<file path="src/rtl/gpio_ctrl_gen2.sv">
// gpio_ctrl_gen2: parametrised GPIO register block with synchronised, optionally debounced inputs and interrupts
//   sys_clk, sys_rst (async, active-low)        clock and reset
//   gpio_addr, gpio_we, gpio_dat_i, gpio_dat_o  register bus from the APB slave; read data lags the address by one cycle
//   in_pad_i                                    asynchronous pad inputs
//   aux_i                                       alternate output sources, selected per bit by AUX
//   out_pad_o, oen_padoe_o                      pad outputs and output enables
//   gpio_inta_o                                 registered interrupt request
//   Macro GPIO_DEBOUNCE_EN adds per-bit debounce (DBEN/DBCNT); without it, those registers read 0.
module gpio_ctrl_gen2 #(
    parameter int GPIO_W      = 32,
    parameter int SYNC_STAGES = 2,
    parameter int DB_CNT_W    = 8
) (
    input  logic              sys_clk,
    input  logic              sys_rst,
    input  logic [31:0]       gpio_addr,
    input  logic              gpio_we,
    input  logic [31:0]       gpio_dat_i,
    output logic [31:0]       gpio_dat_o,
    input  logic [GPIO_W-1:0] in_pad_i,
    input  logic [GPIO_W-1:0] aux_i,
    output logic [GPIO_W-1:0] out_pad_o,
    output logic [GPIO_W-1:0] oen_padoe_o,
    output logic              gpio_inta_o
);
    localparam logic [31:0] A_IN    = 32'h00;
    localparam logic [31:0] A_OUT   = 32'h04;
    localparam logic [31:0] A_OE    = 32'h08;
    localparam logic [31:0] A_INTE  = 32'h0C;
    localparam logic [31:0] A_PTRIG = 32'h10;
    localparam logic [31:0] A_AUX   = 32'h14;
    localparam logic [31:0] A_CTRL  = 32'h18;
    localparam logic [31:0] A_INTS  = 32'h1C;
    localparam logic [31:0] A_SET   = 32'h20;
    localparam logic [31:0] A_CLR   = 32'h24;
    localparam logic [31:0] A_IMODE = 32'h28;
    localparam logic [31:0] A_BOTH  = 32'h2C;
    localparam logic [31:0] A_DBEN  = 32'h30;
    localparam logic [31:0] A_DBCNT = 32'h34;

    logic [GPIO_W-1:0] out_q, oe_q, inte_q, ptrig_q, aux_q, ints_q, imode_q, both_q;
    logic [GPIO_W-1:0] filt, in_d, s, wd, rise, fall, ev, w1c;
    logic [SYNC_STAGES-1:0][GPIO_W-1:0] sync_q;
    logic        ctrl_inte;
    logic [31:0] rd, rd_dben, rd_dbcnt;

    function automatic logic wr_hit(input logic we, input logic [31:0] addr, input logic [31:0] a);
        return we && addr == a;
    endfunction

    function automatic logic [31:0] zx(input logic [GPIO_W-1:0] v);
        logic [31:0] r;
        r = '0;
        r[GPIO_W-1:0] = v;
        return r;
    endfunction

    assign wd          = gpio_dat_i[GPIO_W-1:0];
    assign s           = sync_q[SYNC_STAGES-1];
    assign rise        = filt & ~in_d;
    assign fall        = ~filt & in_d;
    // level: match PTRIG polarity; edge: BOTH takes any edge, otherwise PTRIG picks the direction
    assign ev          = (imode_q & ~(filt ^ ptrig_q))
                       | (~imode_q & both_q & (rise | fall))
                       | (~imode_q & ~both_q & ((ptrig_q & rise) | (~ptrig_q & fall)));
    assign w1c         = wr_hit(gpio_we, gpio_addr, A_INTS) ? wd : '0;
    assign out_pad_o   = (out_q & ~aux_q) | (aux_i & aux_q);
    assign oen_padoe_o = oe_q;

    always_ff @(posedge sys_clk or negedge sys_rst) begin
        if (!sys_rst) begin
            out_q       <= '0;
            oe_q        <= '0;
            inte_q      <= '0;
            ptrig_q     <= '0;
            aux_q       <= '0;
            imode_q     <= '0;
            both_q      <= '0;
            ctrl_inte   <= 1'b0;
            ints_q      <= '0;
            in_d        <= '0;
            sync_q      <= '0;
            gpio_inta_o <= 1'b0;
            gpio_dat_o  <= '0;
        end else begin
            if (wr_hit(gpio_we, gpio_addr, A_OUT)) out_q <= wd;
            else if (wr_hit(gpio_we, gpio_addr, A_SET)) out_q <= out_q | wd;
            else if (wr_hit(gpio_we, gpio_addr, A_CLR)) out_q <= out_q & ~wd;
            if (wr_hit(gpio_we, gpio_addr, A_OE)) oe_q <= wd;
            if (wr_hit(gpio_we, gpio_addr, A_INTE)) inte_q <= wd;
            if (wr_hit(gpio_we, gpio_addr, A_PTRIG)) ptrig_q <= wd;
            if (wr_hit(gpio_we, gpio_addr, A_AUX)) aux_q <= wd;
            if (wr_hit(gpio_we, gpio_addr, A_IMODE)) imode_q <= wd;
            if (wr_hit(gpio_we, gpio_addr, A_BOTH)) both_q <= wd;
            if (wr_hit(gpio_we, gpio_addr, A_CTRL)) ctrl_inte <= gpio_dat_i[0];
            sync_q      <= {sync_q[SYNC_STAGES-2:0], in_pad_i};
            in_d        <= filt;
            // a fresh event is OR-ed in after the clear, so it wins over a same-cycle W1C
            ints_q      <= (ints_q & ~w1c) | (ev & inte_q & {GPIO_W{ctrl_inte}});
            gpio_inta_o <= ctrl_inte & |ints_q;
            gpio_dat_o  <= rd;
        end
    end

`ifdef GPIO_DEBOUNCE_EN
    logic [GPIO_W-1:0]                dben_q;
    logic [DB_CNT_W-1:0]              dbcnt_q;
    logic [GPIO_W-1:0][DB_CNT_W-1:0]  cnt;

    // filt follows s once it has disagreed for DBCNT+1 consecutive cycles; disabled bits pass straight through
    always_ff @(posedge sys_clk or negedge sys_rst) begin
        if (!sys_rst) begin
            dben_q  <= '0;
            dbcnt_q <= '0;
            cnt     <= '0;
            filt    <= '0;
        end else begin
            if (wr_hit(gpio_we, gpio_addr, A_DBEN)) dben_q <= wd;
            if (wr_hit(gpio_we, gpio_addr, A_DBCNT)) dbcnt_q <= gpio_dat_i[DB_CNT_W-1:0];
            for (int i = 0; i < GPIO_W; i++) begin
                filt[i] <= (!dben_q[i] || cnt[i] == dbcnt_q) ? s[i] : filt[i];
                cnt[i]  <= (!dben_q[i] || s[i] == filt[i] || cnt[i] == dbcnt_q) ? '0 : cnt[i] + 1'b1;
            end
        end
    end

    always_comb begin
        rd_dbcnt = '0;
        rd_dbcnt[DB_CNT_W-1:0] = dbcnt_q;
    end
    assign rd_dben = zx(dben_q);
`else
    always_ff @(posedge sys_clk or negedge sys_rst) begin
        if (!sys_rst) filt <= '0;
        else filt <= s;
    end

    assign rd_dben  = '0;
    assign rd_dbcnt = '0;
`endif

    always_comb begin
        case (gpio_addr)
            A_IN:    rd = zx(filt);
            A_OUT:   rd = zx(out_q);
            A_OE:    rd = zx(oe_q);
            A_INTE:  rd = zx(inte_q);
            A_PTRIG: rd = zx(ptrig_q);
            A_AUX:   rd = zx(aux_q);
            A_CTRL:  rd = {30'b0, |ints_q, ctrl_inte};
            A_INTS:  rd = zx(ints_q);
            A_IMODE: rd = zx(imode_q);
            A_BOTH:  rd = zx(both_q);
            A_DBEN:  rd = rd_dben;
            A_DBCNT: rd = rd_dbcnt;
            default: rd = '0;
        endcase
    end
endmodule
</file>
<file path="config.mk">
export PLATFORM = asap7
export DESIGN_NAME = gpio_ctrl_gen2
export DESIGN_NICKNAME = d
export VERILOG_FILES = /design/src/rtl/gpio_ctrl_gen2.sv
export SDC_FILE = /design/constraint.sdc
export NUM_CORES = 1
export LEC_CHECK = 0
export BUFFER_PORTS_ARGS = -buffer_cell BUFx2_ASAP7_75t_R
export CAP_MARGIN = 25
export CORE_ASPECT_RATIO = 0.9
export CORE_UTILIZATION = 40
export CORNER = WC
export DETAILED_ROUTE_END_ITERATION = 6
export PLACE_DENSITY_LB_ADDON = 0.1
export SLEW_MARGIN = 20
export SYNTH_ARGS = -nofsm -noshare
export SYNTH_HDL_FRONTEND = slang
export SYNTH_SLANG_ARGS = --single-unit
</file>
<file path="constraint.sdc">
# times in ps, capacitances in fF
create_clock -name sys_clk -period 741 [get_ports sys_clk]
set_input_delay 148.2 -clock sys_clk [delete_from_list [all_inputs] [get_ports sys_clk]]
set_output_delay 148.2 -clock sys_clk [all_outputs]
set_load 0.5 [all_outputs]
</file>
# Word-level counts from Yosys, hierarchy flattened
# Cells that the tools add are included.
# W data, S select, Z words.
# word_totals
ff_bits	418
word_cells	78
out_inout_bits	97
inputBits	131
# classes
n_mux	5
n_reduce_logical	14
eq_ne	11
bitwise	33
# ops
cell	n
$and A32 B32 Y32	15
$pmux W32 S10	1
$not A32 Y32	9
$or A32 B32 Y32	7
$eq A32 B5 Y1 const B	4
$eq A32 B6 Y1 const B	4
$mux W32	4
$eq A32 B4 Y1 const B	2
$eq A32 B3 Y1 const B	1
$logic_not A32 Y1	1
$reduce_or A32 Y1	1
$xor A32 B32 Y32	1
$logic_and A1 B1 Y1	11
$reduce_bool A3 Y1	1
$and A1 B1 Y1	1

# Logic depth before layout (Yosys ltp)
# Gate-level depths: netlist of the first run.
# depth
word_depth	9
ltp_mapped	9
ltp_nobuf	6

# Worst setup path after synthesis of the first run
# OpenSTA, ideal clock, no wires.
# synth_timing
path_type	input -> register
start	input port gpio_addr[14]
end	register gpio_dat_o[21]
setup_time_ps	37.7
required_time_ps	703.3
cell_stages	8
path_slack_ps	110.9
arrival_time_ps	592.4
path_cell_list	OR4x1 -> OR5x1 -> BUFx2 -> OR5x1 -> BUFx3 -> OA22x2 -> OA211x2 -> NAND3x2
# synth_via
elab_chain_cells	2
# synth_lines
item	line_no	rtl
start: declaration	16	input logic [31:0] gpio_addr,
$eq A32 B6 Y1, or another cell as far along	143	case (gpio_addr)
$pmux W32 S10 *	143	
via rd[21]	45	logic [31:0] rd, rd_dben, rd_dbcnt;
end signal: assignment	101	gpio_dat_o <= rd;
end: declaration	19	output logic [31:0] gpio_dat_o,
# The timed path passes the listed nets; every way through them passes the cells marked *.
# A chain may end at the register's enable or synchronous reset.

# Worst setup path after layout of the first run
# layout_timing
start	input port gpio_addr[20]
end	register out_q[4]
# layout_via
elab_chain_cells	4
# layout_lines
item	line_no	rtl
$eq A32 B6 Y1	48	return we && addr == a;
$logic_and A1 B1 Y1	48	
$mux W32	87	else if (wr_hit(gpio_we, gpio_addr, A_SET)) out_q <= out_q | wd;
$mux W32	86	if (wr_hit(gpio_we, gpio_addr, A_OUT)) out_q <= wd;
end signal: assignment	86	
end signal: assignment	87	
end signal: assignment	88	else if (wr_hit(gpio_we, gpio_addr, A_CLR)) out_q <= out_q & ~wd;
end: declaration	41	logic [GPIO_W-1:0] out_q, oe_q, inte_q, ptrig_q, aux_q, ints_q, imode_q, both_q;
# Parallel ways exist; a longest one is shown, timed or not.

==> results of run 1 <==
metrics by stage:
step / worst slack, ps / instances / utilization, % / area (um2) / total power [mW]
5_1_grt: 163 / 2661 / 47.5 / 336 / 0.937
6_report: 168 / 2661 / 47.5 / 336 / 0.910
3_5_place_dp: 37.5 / 2585 / 45.8 / 323 / 0.516
2_1_floorplan: 111 / 2201 / - / 304 / 0.490
3_3_place_gp: 47.5 / 2585 / 45.8 / 323 / 0.515
4_1_cts: 178 / 2651 / 47.4 / 335 / 0.916
per-layer routing:
metal  vias to the layer above  track usage, %  share of wire, %
M1                        6761               -                 -
M2                       11247            24.2                39
M3                        1030            20.8                50
M4                         205            2.17               7.9
M5                           0            1.97               3.4
M6                           0               0                 0
M7                           -               0                 0
synthesized netlist by cell type (all sizes together):
| cell | count | area (um2) |
|---|---|---|
| NAND3 | 8 | 1.68 |
| NOR3 | 3 | 0.612 |
| BUF | 119 | 9.07 |
| OR2 | 18 | 1.57 |
| AND3 | 22 | 1.92 |
| AOI211 | 32 | 5.60 |
| XOR2 | 25 | 4.01 |
| AND4 | 10 | 1.02 |
| AO22 | 2 | 0.262 |
| INV | 231 | 10.1 |
| OA211 | 13 | 1.52 |
| OR3 | 61 | 5.34 |
| NAND2 | 131 | 11.6 |
| OA21 | 67 | 6.84 |
| TIEHI | 1 | 0.0437 |
| XNOR2 | 39 | 6.25 |
| OAI22 | 13 | 1.90 |
| OA22 | 73 | 10.6 |
| AO21 | 245 | 21.4 |
| OA222 | 30 | 5.25 |
| AND5 | 4 | 0.467 |
| OR4 | 13 | 1.33 |
| OAI21 | 31 | 3.62 |
| OR5 | 11 | 1.28 |
| NOR2 | 164 | 14.3 |
| DFFASRHQN | 418 | 158 |
state kept, by name, summed over array words and instances, names as in the netlist:
register	flops
ctrl_inte	1
out_q	32
oen_padoe_o	32
inte_q	32
ints_q	32
gpio_dat_o	32
s	32
in_d	32
aux_q	32
sync_q	32
imode_q	32
both_q	32
filt	32
ptrig_q	32
gpio_inta_o	1
critical path, stage by stage:
cell	delay [ps]
BUFx2	23
OR4x1	57
OR5x1	123
OR5x1	105
BUFx6f	54
NOR2x1	33
BUFx2	72
AOI211x1	32
AO21x1	41
repair_timing:
action | 4_1_cts | 5_1_grt
gates resized for setup | 0 | 0
hold endpoints to repair | 21 | 10
hold buffers | 21 | 10
area by class of cell:
type                    instances  area [um2]
tie cells                     418        18.3
inverters                     231        10.1
clock buffers                  35        9.37
fillers                      3705         371
clock inverters                10       0.919
flip-flops and latches        418         158
repair buffers                301        23.3
well taps                     233        6.79
multi-input cells            1015         109
where the power goes:
group | switching (mW) | total [mW] | leakage [nW] | internal (mW)
Clock | 0.187 | 0.402 | 216 | 0.214
Sequential | 0.00550 | 0.440 | 1170 | 0.434
Combinational | 0.0400 | 0.0680 | 2100 | 0.0259
logic make-up (layout without fill, tap and decap cells):
| family | count (synthesis) | after routing | synth area share, % |
|---|---|---|---|
| flip-flops | 418 | 418 | 55.4 |
| XOR/XNOR | 64 | 64 | 3.59 |
| other | 1 | 418 | 0.0153 |
| AO/OA/AOI/OAI | 506 | 506 | 19.9 |
| buffers and inverters | 350 | 577 | 6.70 |
| AND/OR/NAND/NOR | 445 | 445 | 14.4 |
how the worst max path moves through the flow:
stage / start / end / slack (ps) / cells past startpoint
after floorplan: gpio_addr[14] / gpio_dat_o[21]$_DFF_PN0_ / 111 / 8
after global placement: gpio_addr[20] / gpio_dat_o[3]$_DFF_PN0_ / 47 / 8
after detailed placement: gpio_addr[20] / gpio_dat_o[3]$_DFF_PN0_ / 37 / 8
after CTS: gpio_addr[20] / out_q[4]$_DFFE_PN0P_ / 178 / 9
after global routing: gpio_addr[20] / out_q[15]$_DFFE_PN0P_ / 163 / 9
final: gpio_addr[20] / out_q[4]$_DFFE_PN0P_ / 168 / 9
==> results.sh, run 1 <==
export IMPL_min_path_cells=1
export IMPL_wl_m2_um=2730
export IMPL_cp_max_fo=18
export IMPL_num_vias=19243
export IMPL_worstHoldStart="in_pad_i[18]"
export IMPL_viasPerCell=7.23
export IMPL_ys_ff_latch=418
export IMPL_cts_buffer_depth=3
export IMPL_hold_path_class="primary input to register"
export IMPL_die_x_um=30.2
export IMPL_grt_pass1_vias=17386
export IMPL_clk_pin_slew_ps=23
export IMPL_start_kind="primary input"
export IMPL_r2r_end="ints_q[19]$_DFF_PN0_"
export IMPL_drc=0
export IMPL_drt_total_wl_um=7010
export IMPL_tightest_slew_ps=245
export IMPL_diodes=0
export IMPL_cts_buffers=25
export IMPL_grt_ovfl_total=0
export IMPL_die_y_um=27.4
export IMPL_syn_area_um2=286
export IMPL_place_gp_congestion=0.560
export IMPL_max_freq_mhz=1750
export IMPL_syn_avg_cell_area_um2=0.160
export IMPL_postSynthCellCount=1784
export IMPL_reg2reg_slack_ps=292
export IMPL_clock_latency_ps=142
export IMPL_setup_tns_ps=0
export IMPL_cp_arrival_ps=695
export IMPL_cts_tree="done"
export IMPL_setup_viol=0
export IMPL_hold_violations=0
export IMPL_seq_area_frac_synth_pct=55.4
export IMPL_track_usage_pct=10.0
export IMPL_cts_setup_buffers=0
export IMPL_first_pass_iters=4
export IMPL_io_pins=228
export IMPL_fin_crit_sh_pct=77.3
export IMPL_grt_pass1_wl_um=10400
export IMPL_rr_worst_depth=3
export IMPL_cts_sinks=418
export IMPL_hold_end="sync_q[18]$_DFF_PN0_"
export IMPL_grt_max_degree=86
export IMPL_cp_end_kind="register"
export IMPL_area_growth_pct=17.3
export IMPL_dr_first_iter_drc_count=415
export IMPL_coreArea_um2=706
export IMPL_cts_max_level=1
export IMPL_layout_drive_gt1_share_pct=25.5
export IMPL_ant_nets=0
export IMPL_portBuffers=227
export IMPL_cts_root_buf="BUFx8"
export IMPL_hpwl_um=4680
export IMPL_m3_length_um=3490
export IMPL_drv_cap=0
export IMPL_outcome="completed"
export IMPL_p_per_area_mw_per_mm2=2710
export IMPL_leakage_nw=3490
export IMPL_rsz0062_at_grt="false"
export IMPL_yosysUniqueCellTypes=31
export IMPL_dieArea_um2=827
export IMPL_post_drt_wl_per_cell_um=2.63
export IMPL_wl_m4_um=554
export IMPL_hold_slack_ps=10.4
export IMPL_peakVddDrop_uv=1700
export IMPL_min_period_ps=573
export IMPL_rows=93
export IMPL_drv_slew=0
export IMPL_critPathKind="primary input to register"
export IMPL_slew_headroom_pct=23.6
export IMPL_r2r_start="ctrl_inte$_DFFE_PN0P_"
export IMPL_finClkSkew_ps=16.0
export IMPL_cp_data_required_time_ps=863
export IMPL_initial_utilization_pct=40.5
export IMPL_nets=2541
export IMPL_ys_warn_count=1
export IMPL_final_cell_mix="418 x DFFASRHQNx1, 418 x TIEHIx1, 271 x BUFx2"
(Power assumes the default switching activity.)
==> run 2, diff against run 1 <==
clock period = 595 ps   (was 741 ps; I/O delays follow)
==> results.sh, run 2 (synthesis gave the netlist of run 1 again) <==
export IMPL_outcome="completed"
export IMPL_max_freq_mhz=2020
export IMPL_fillers=3713
export IMPL_die_y_um=27.4
export IMPL_p_int_mw=0.827
export IMPL_track_usage_pct=10.2
export IMPL_hold_violations=0
export IMPL_dp_cells=2646
export IMPL_switching_share_pct=26.0
export IMPL_drv_cap=0
export IMPL_num_vias=19749
export IMPL_cts_tree="done"
export IMPL_tightest_slew_ps=200
export IMPL_layout_drive_gt1_share_pct=28.1
export IMPL_cp_max_fo=18
export IMPL_cp_arrival_ps=620
export IMPL_post_drt_wl_per_cell_um=2.60
export IMPL_grt_ovfl_total=0
export IMPL_ant_nets=0
export IMPL_p_per_area_mw_per_mm2=3260
export IMPL_finClkSkew_ps=15.7
export IMPL_rr_worst_depth=6
export IMPL_cts_buffer_depth=3
export IMPL_drt_total_wl_um=7150
export IMPL_drc=0
export IMPL_cts_sinks=418
export IMPL_cts_buffers=25
export IMPL_grt_pass1_vias=17784
export IMPL_seqPwrFrac_pct=48.8
export IMPL_cp_end_kind="register"
export IMPL_place_gp_congestion=0.570
export IMPL_rsz0062_at_grt="false"
export IMPL_rows=93
export IMPL_peakVddDrop_uv=2010
export IMPL_fin_area_um2=345
export IMPL_dpl_cell_area_um2=330
export IMPL_cp_data_required_time_ps=719
export IMPL_final_cells=2750
export IMPL_switchingPower_mw=0.292
export IMPL_min_period_ps=496
export IMPL_slew_headroom_pct=37.5
export IMPL_portBuffers=227
export IMPL_post_route_util_pct=48.8
export IMPL_clk_pin_slew_ps=24
export IMPL_dr_first_iter_drc_count=580
export IMPL_dieArea_um2=827
export IMPL_nets=2632
export IMPL_cts_resized=0
export IMPL_drv_slew=0
export IMPL_wl_m4_um=586
export IMPL_coreArea_um2=706
export IMPL_hpwl_um=5040
export IMPL_clock_latency_ps=141
export IMPL_diodes=0
export IMPL_viasPerCell=7.18
export IMPL_final_cell_mix="418 x DFFASRHQNx1, 418 x TIEHIx1, 323 x BUFx2"
export IMPL_critPathKind="primary input to register"
export IMPL_initial_utilization_pct=40.5
export IMPL_leakage_nw=3730
export IMPL_min_path_cells=2
export IMPL_grt_max_degree=73
export IMPL_first_pass_iters=4
export IMPL_wl_m2_um=2820
export IMPL_cts_max_level=1
export IMPL_pwr_share_comb_pct=7.8
export IMPL_die_x_um=30.2
export IMPL_m3_length_um=3510
export IMPL_io_pins=228
export IMPL_power_frac_clock_pct=43.4
export IMPL_start_kind="primary input"
export IMPL_hold_path_class="primary input to register"
export IMPL_grt_pass1_wl_um=10600
export IMPL_area_growth_pct=20.4
export IMPL_fin_crit_sh_pct=83.3
export IMPL_hold_slack_ps=8.02
export IMPL_cts_root_buf="BUFx8"
export IMPL_finalPower_mw=1.12
export IMPL_setup_viol=0
==> run 2: worst paths after layout <==
kind	startpoint	to	slack [ps]
setup / recovery	gpio_addr[20]	out_q[11]$_DFFE_PN0P_	99
hold / removal	in_pad_i[7]	sync_q[7]$_DFF_PN0_	8
setup reg to reg	ints_q[9]$_DFF_PN0_	gpio_dat_o[1]$_DFF_PN0_	197
hold reg to reg	sync_q[7]$_DFF_PN0_	s[7]$_DFF_PN0_	55
max in group asynchronous	sys_rst	out_q[2]$_DFFE_PN0P_	358
min in group asynchronous	sys_rst	sync_q[18]$_DFF_PN0_	16
==> run 2: what timing repair did <==
item	4_1_cts	5_1_grt
setup buffers	0	0
hold buffers	55	6
endpoints found under the hold margin	58	6
==> run 2: power by group through the flow <==
stage | registers, mW | clock network, mW | logic, mW
2_1_floorplan | 0.559 | 0 | 0.0503
4_1_cts | 0.548 | 0.495 | 0.0870
3_3_place_gp | 0.560 | 0 | 0.0818
3_5_place_dp | 0.560 | 0 | 0.0821
6_report | 0.548 | 0.488 | 0.0875
5_1_grt | 0.548 | 0.513 | 0.0934
==> run 2: cell type report <==
type                    count  area (um2)  share of cell area (%)
repair buffers            392        32.5                    9.43
inverters                 231        10.1                    2.93
flip-flops and latches    418         158                    46.0
multi-input cells        1015         109                    31.5
clock buffers              32        8.82                    2.56
clock inverters            11        1.18                   0.343
tie cells                 418        18.3                    5.30
well taps                 233        6.79                    1.97
==> run 2: stage by stage <==
step	TNS [ps]	worst slack (ps)
global route	0	83.2
global placement	-1338	-24.0
floorplan	0	5.44
finish	0	99.1
detailed placement	-1557	-31.0
CTS	0	98.3
==> run 2: routing by layer <==
metal / global-route usage (%) / share of wire (%) / up-vias
M6: 0 / 0 / 0
M5: 2.05 / 3.3 / 0
M1: - / - / 6941
M4: 2.09 / 8.2 / 197
M3: 20.8 / 49 / 1072
M2: 25.2 / 39 / 11539
M7: 0 / 0 / -
==> run 2: worst max-delay path, stage by stage <==
cell and delay [ps]:
BUFx2 23, OR4x1 57, OR5x1 66, BUFx6f 37, OR5x1 87, BUFx3 53
NOR2x1 35, BUFx6f 57, AOI211x1 30, AO21x1 40
==> run 3, diff against run 2 <==
clock period = 470 ps   (was 595 ps; I/O delays follow)
==> results.sh, run 3 (synthesis gave the netlist of run 1 again) <==
export IMPL_tightest_slew_ps=178
export IMPL_rows=93
export IMPL_cp_data_required_time_ps=564
export IMPL_max_freq_mhz=2190
export IMPL_cts_tree="done"
export IMPL_ant_nets=0
export IMPL_dp_cells=2676
export IMPL_pre_cts_slack_ps=-119
export IMPL_drv_slew=0
export IMPL_drt_total_wl_um=7190
export IMPL_hold_violations=0
export IMPL_dr_first_iter_drc_count=408
export IMPL_num_vias=20055
export IMPL_dpl_cell_area_um2=340
export IMPL_start_kind="primary input"
export IMPL_grt_ovfl_total=0
export IMPL_area_growth_pct=25.2
export IMPL_finClkSkew_ps=15.6
export IMPL_place_gp_congestion=0.579
export IMPL_setup_tns_ps=0
export IMPL_grt_pass1_wl_um=10700
export IMPL_fin_area_um2=358
export IMPL_dieArea_um2=827
export IMPL_drc=0
export IMPL_p_per_area_mw_per_mm2=3980
export IMPL_clock_latency_ps=140
export IMPL_hpwl_um=5160
export IMPL_setup_viol=0
export IMPL_portBuffers=227
export IMPL_cts_max_level=1
export IMPL_fillers=3745
export IMPL_outcome="completed"
export IMPL_cts_buffers=25
export IMPL_slew_headroom_pct=44.5
export IMPL_diodes=0
export IMPL_fin_crit_sh_pct=97.2
export IMPL_coreArea_um2=706
export IMPL_cp_end_kind="register"
export IMPL_hold_path_class="primary input to register"
export IMPL_io_pins=228
export IMPL_first_pass_iters=4
export IMPL_finalWorstSetupSlack_ps=13.3
export IMPL_post_drt_wl_per_cell_um=2.54
export IMPL_layout_drive_gt1_share_pct=34.5
export IMPL_drv_cap=0
export IMPL_nets=2715
export IMPL_cts_sinks=418
export IMPL_min_period_ps=457
export IMPL_peakVddDrop_uv=4110
export IMPL_final_cell_mix="418 x DFFASRHQNx1, 418 x TIEHIx1, 385 x BUFx2"
export IMPL_cts_buffer_depth=3
export IMPL_track_usage_pct=10.3
export IMPL_post_route_util_pct=50.7
export IMPL_die_y_um=27.4
export IMPL_grt_pass1_vias=18136
export IMPL_clk_pin_slew_ps=25
export IMPL_die_x_um=30.2
export IMPL_critPathKind="primary input to register"
export IMPL_final_cells=2833
export IMPL_grt_max_degree=54
export IMPL_cts_root_buf="BUFx8"
export IMPL_cp_max_fo=13
export IMPL_cp_arrival_ps=551
export IMPL_viasPerCell=7.08
export IMPL_leakage_nw=4040
export IMPL_rsz0062_at_grt="false"
export IMPL_initial_utilization_pct=40.5
run 3: cell count changes in the layout (fill, tap and decap cells not counted), moves of 2 or more:
cell,delta
BUFx2,+62
BUFx3,+8
BUFx6f,+19
INVx3,-3
INVx4,-2
NAND2x1,-27
NAND2x2,+27
NOR2x1,-79
NOR2x2,+79
run 3: final cells by class:
type | instances | area [um2] | area share [%]
Clock buffer | 39 | 9.56 | 2.67
Clock inverter | 4 | 0.306 | 0.0854
Inverter | 231 | 10.1 | 2.82
Multi-Input combinational cell | 1015 | 115 | 32.0
Sequential cell | 418 | 158 | 44.2
Tap cell | 233 | 6.79 | 1.90
Tie cell | 418 | 18.3 | 5.10
Timing Repair Buffer | 475 | 40.0 | 11.2
run 3: power breakdown:
part	switching (mW)	leakage [nW]	internal (mW)
clock	0.284	207	0.333
combinational	0.0654	2660	0.0470
sequential	0.00864	1170	0.684
total	0.358	4040	1.06
run 3: worst paths after layout:
path,endpoint,cells past startpoint,startpoint,slack [ps]
min reg2reg,s[24]$_DFF_PN0_,1,sync_q[24]$_DFF_PN0_,60
max reg2reg,gpio_dat_o[1]$_DFF_PN0_,6,ints_q[9]$_DFF_PN0_,53
min,ptrig_q[1]$_DFFE_PN0P_,2,gpio_dat_i[1],5
max in group asynchronous,in_d[16]$_DFF_PN0_,4,sys_rst,323
min in group asynchronous,gpio_dat_o[21]$_DFF_PN0_,3,sys_rst,10
max,gpio_dat_o[31]$_DFF_PN0_,9,gpio_addr[20],13
run 3: per-layer routing:
layer	vias up	global-route usage (%)	wire, um
M1	7106	-	-
M5	2	1.81	228
M4	204	2.23	644
M7	-	0.100	8
M3	1142	21.1	3520
M2	11599	25.4	2790
M6	2	0	0
run 3: repair_timing:
| item | in CTS | in global routing |
|---|---|---|
| hold buffers | 71 | 12 |
| setup buffers | 11 | 20 |
| endpoints found under the hold margin | 69 | 16 |
| setup endpoints to repair | 11 | 17 |
run 3: worst max-delay path, cell delays in order:
cell	delay (ps)
BUFx2	24
OR4x1	57
OR5x1	67
BUFx6f	39
OR3x1	52
OR3x1	75
BUFx6f	51
OA211x2	56
NAND3x1	26
run 3: per-stage QoR:
step / hold slack, ps / power, mW
after floorplan: 65.8 / 0.771
after global placement: 67.2 / 0.813
after detailed placement: 67.7 / 0.814
after CTS: 0.196 / 1.43
after global routing: 0.0762 / 1.46
final: 4.69 / 1.43
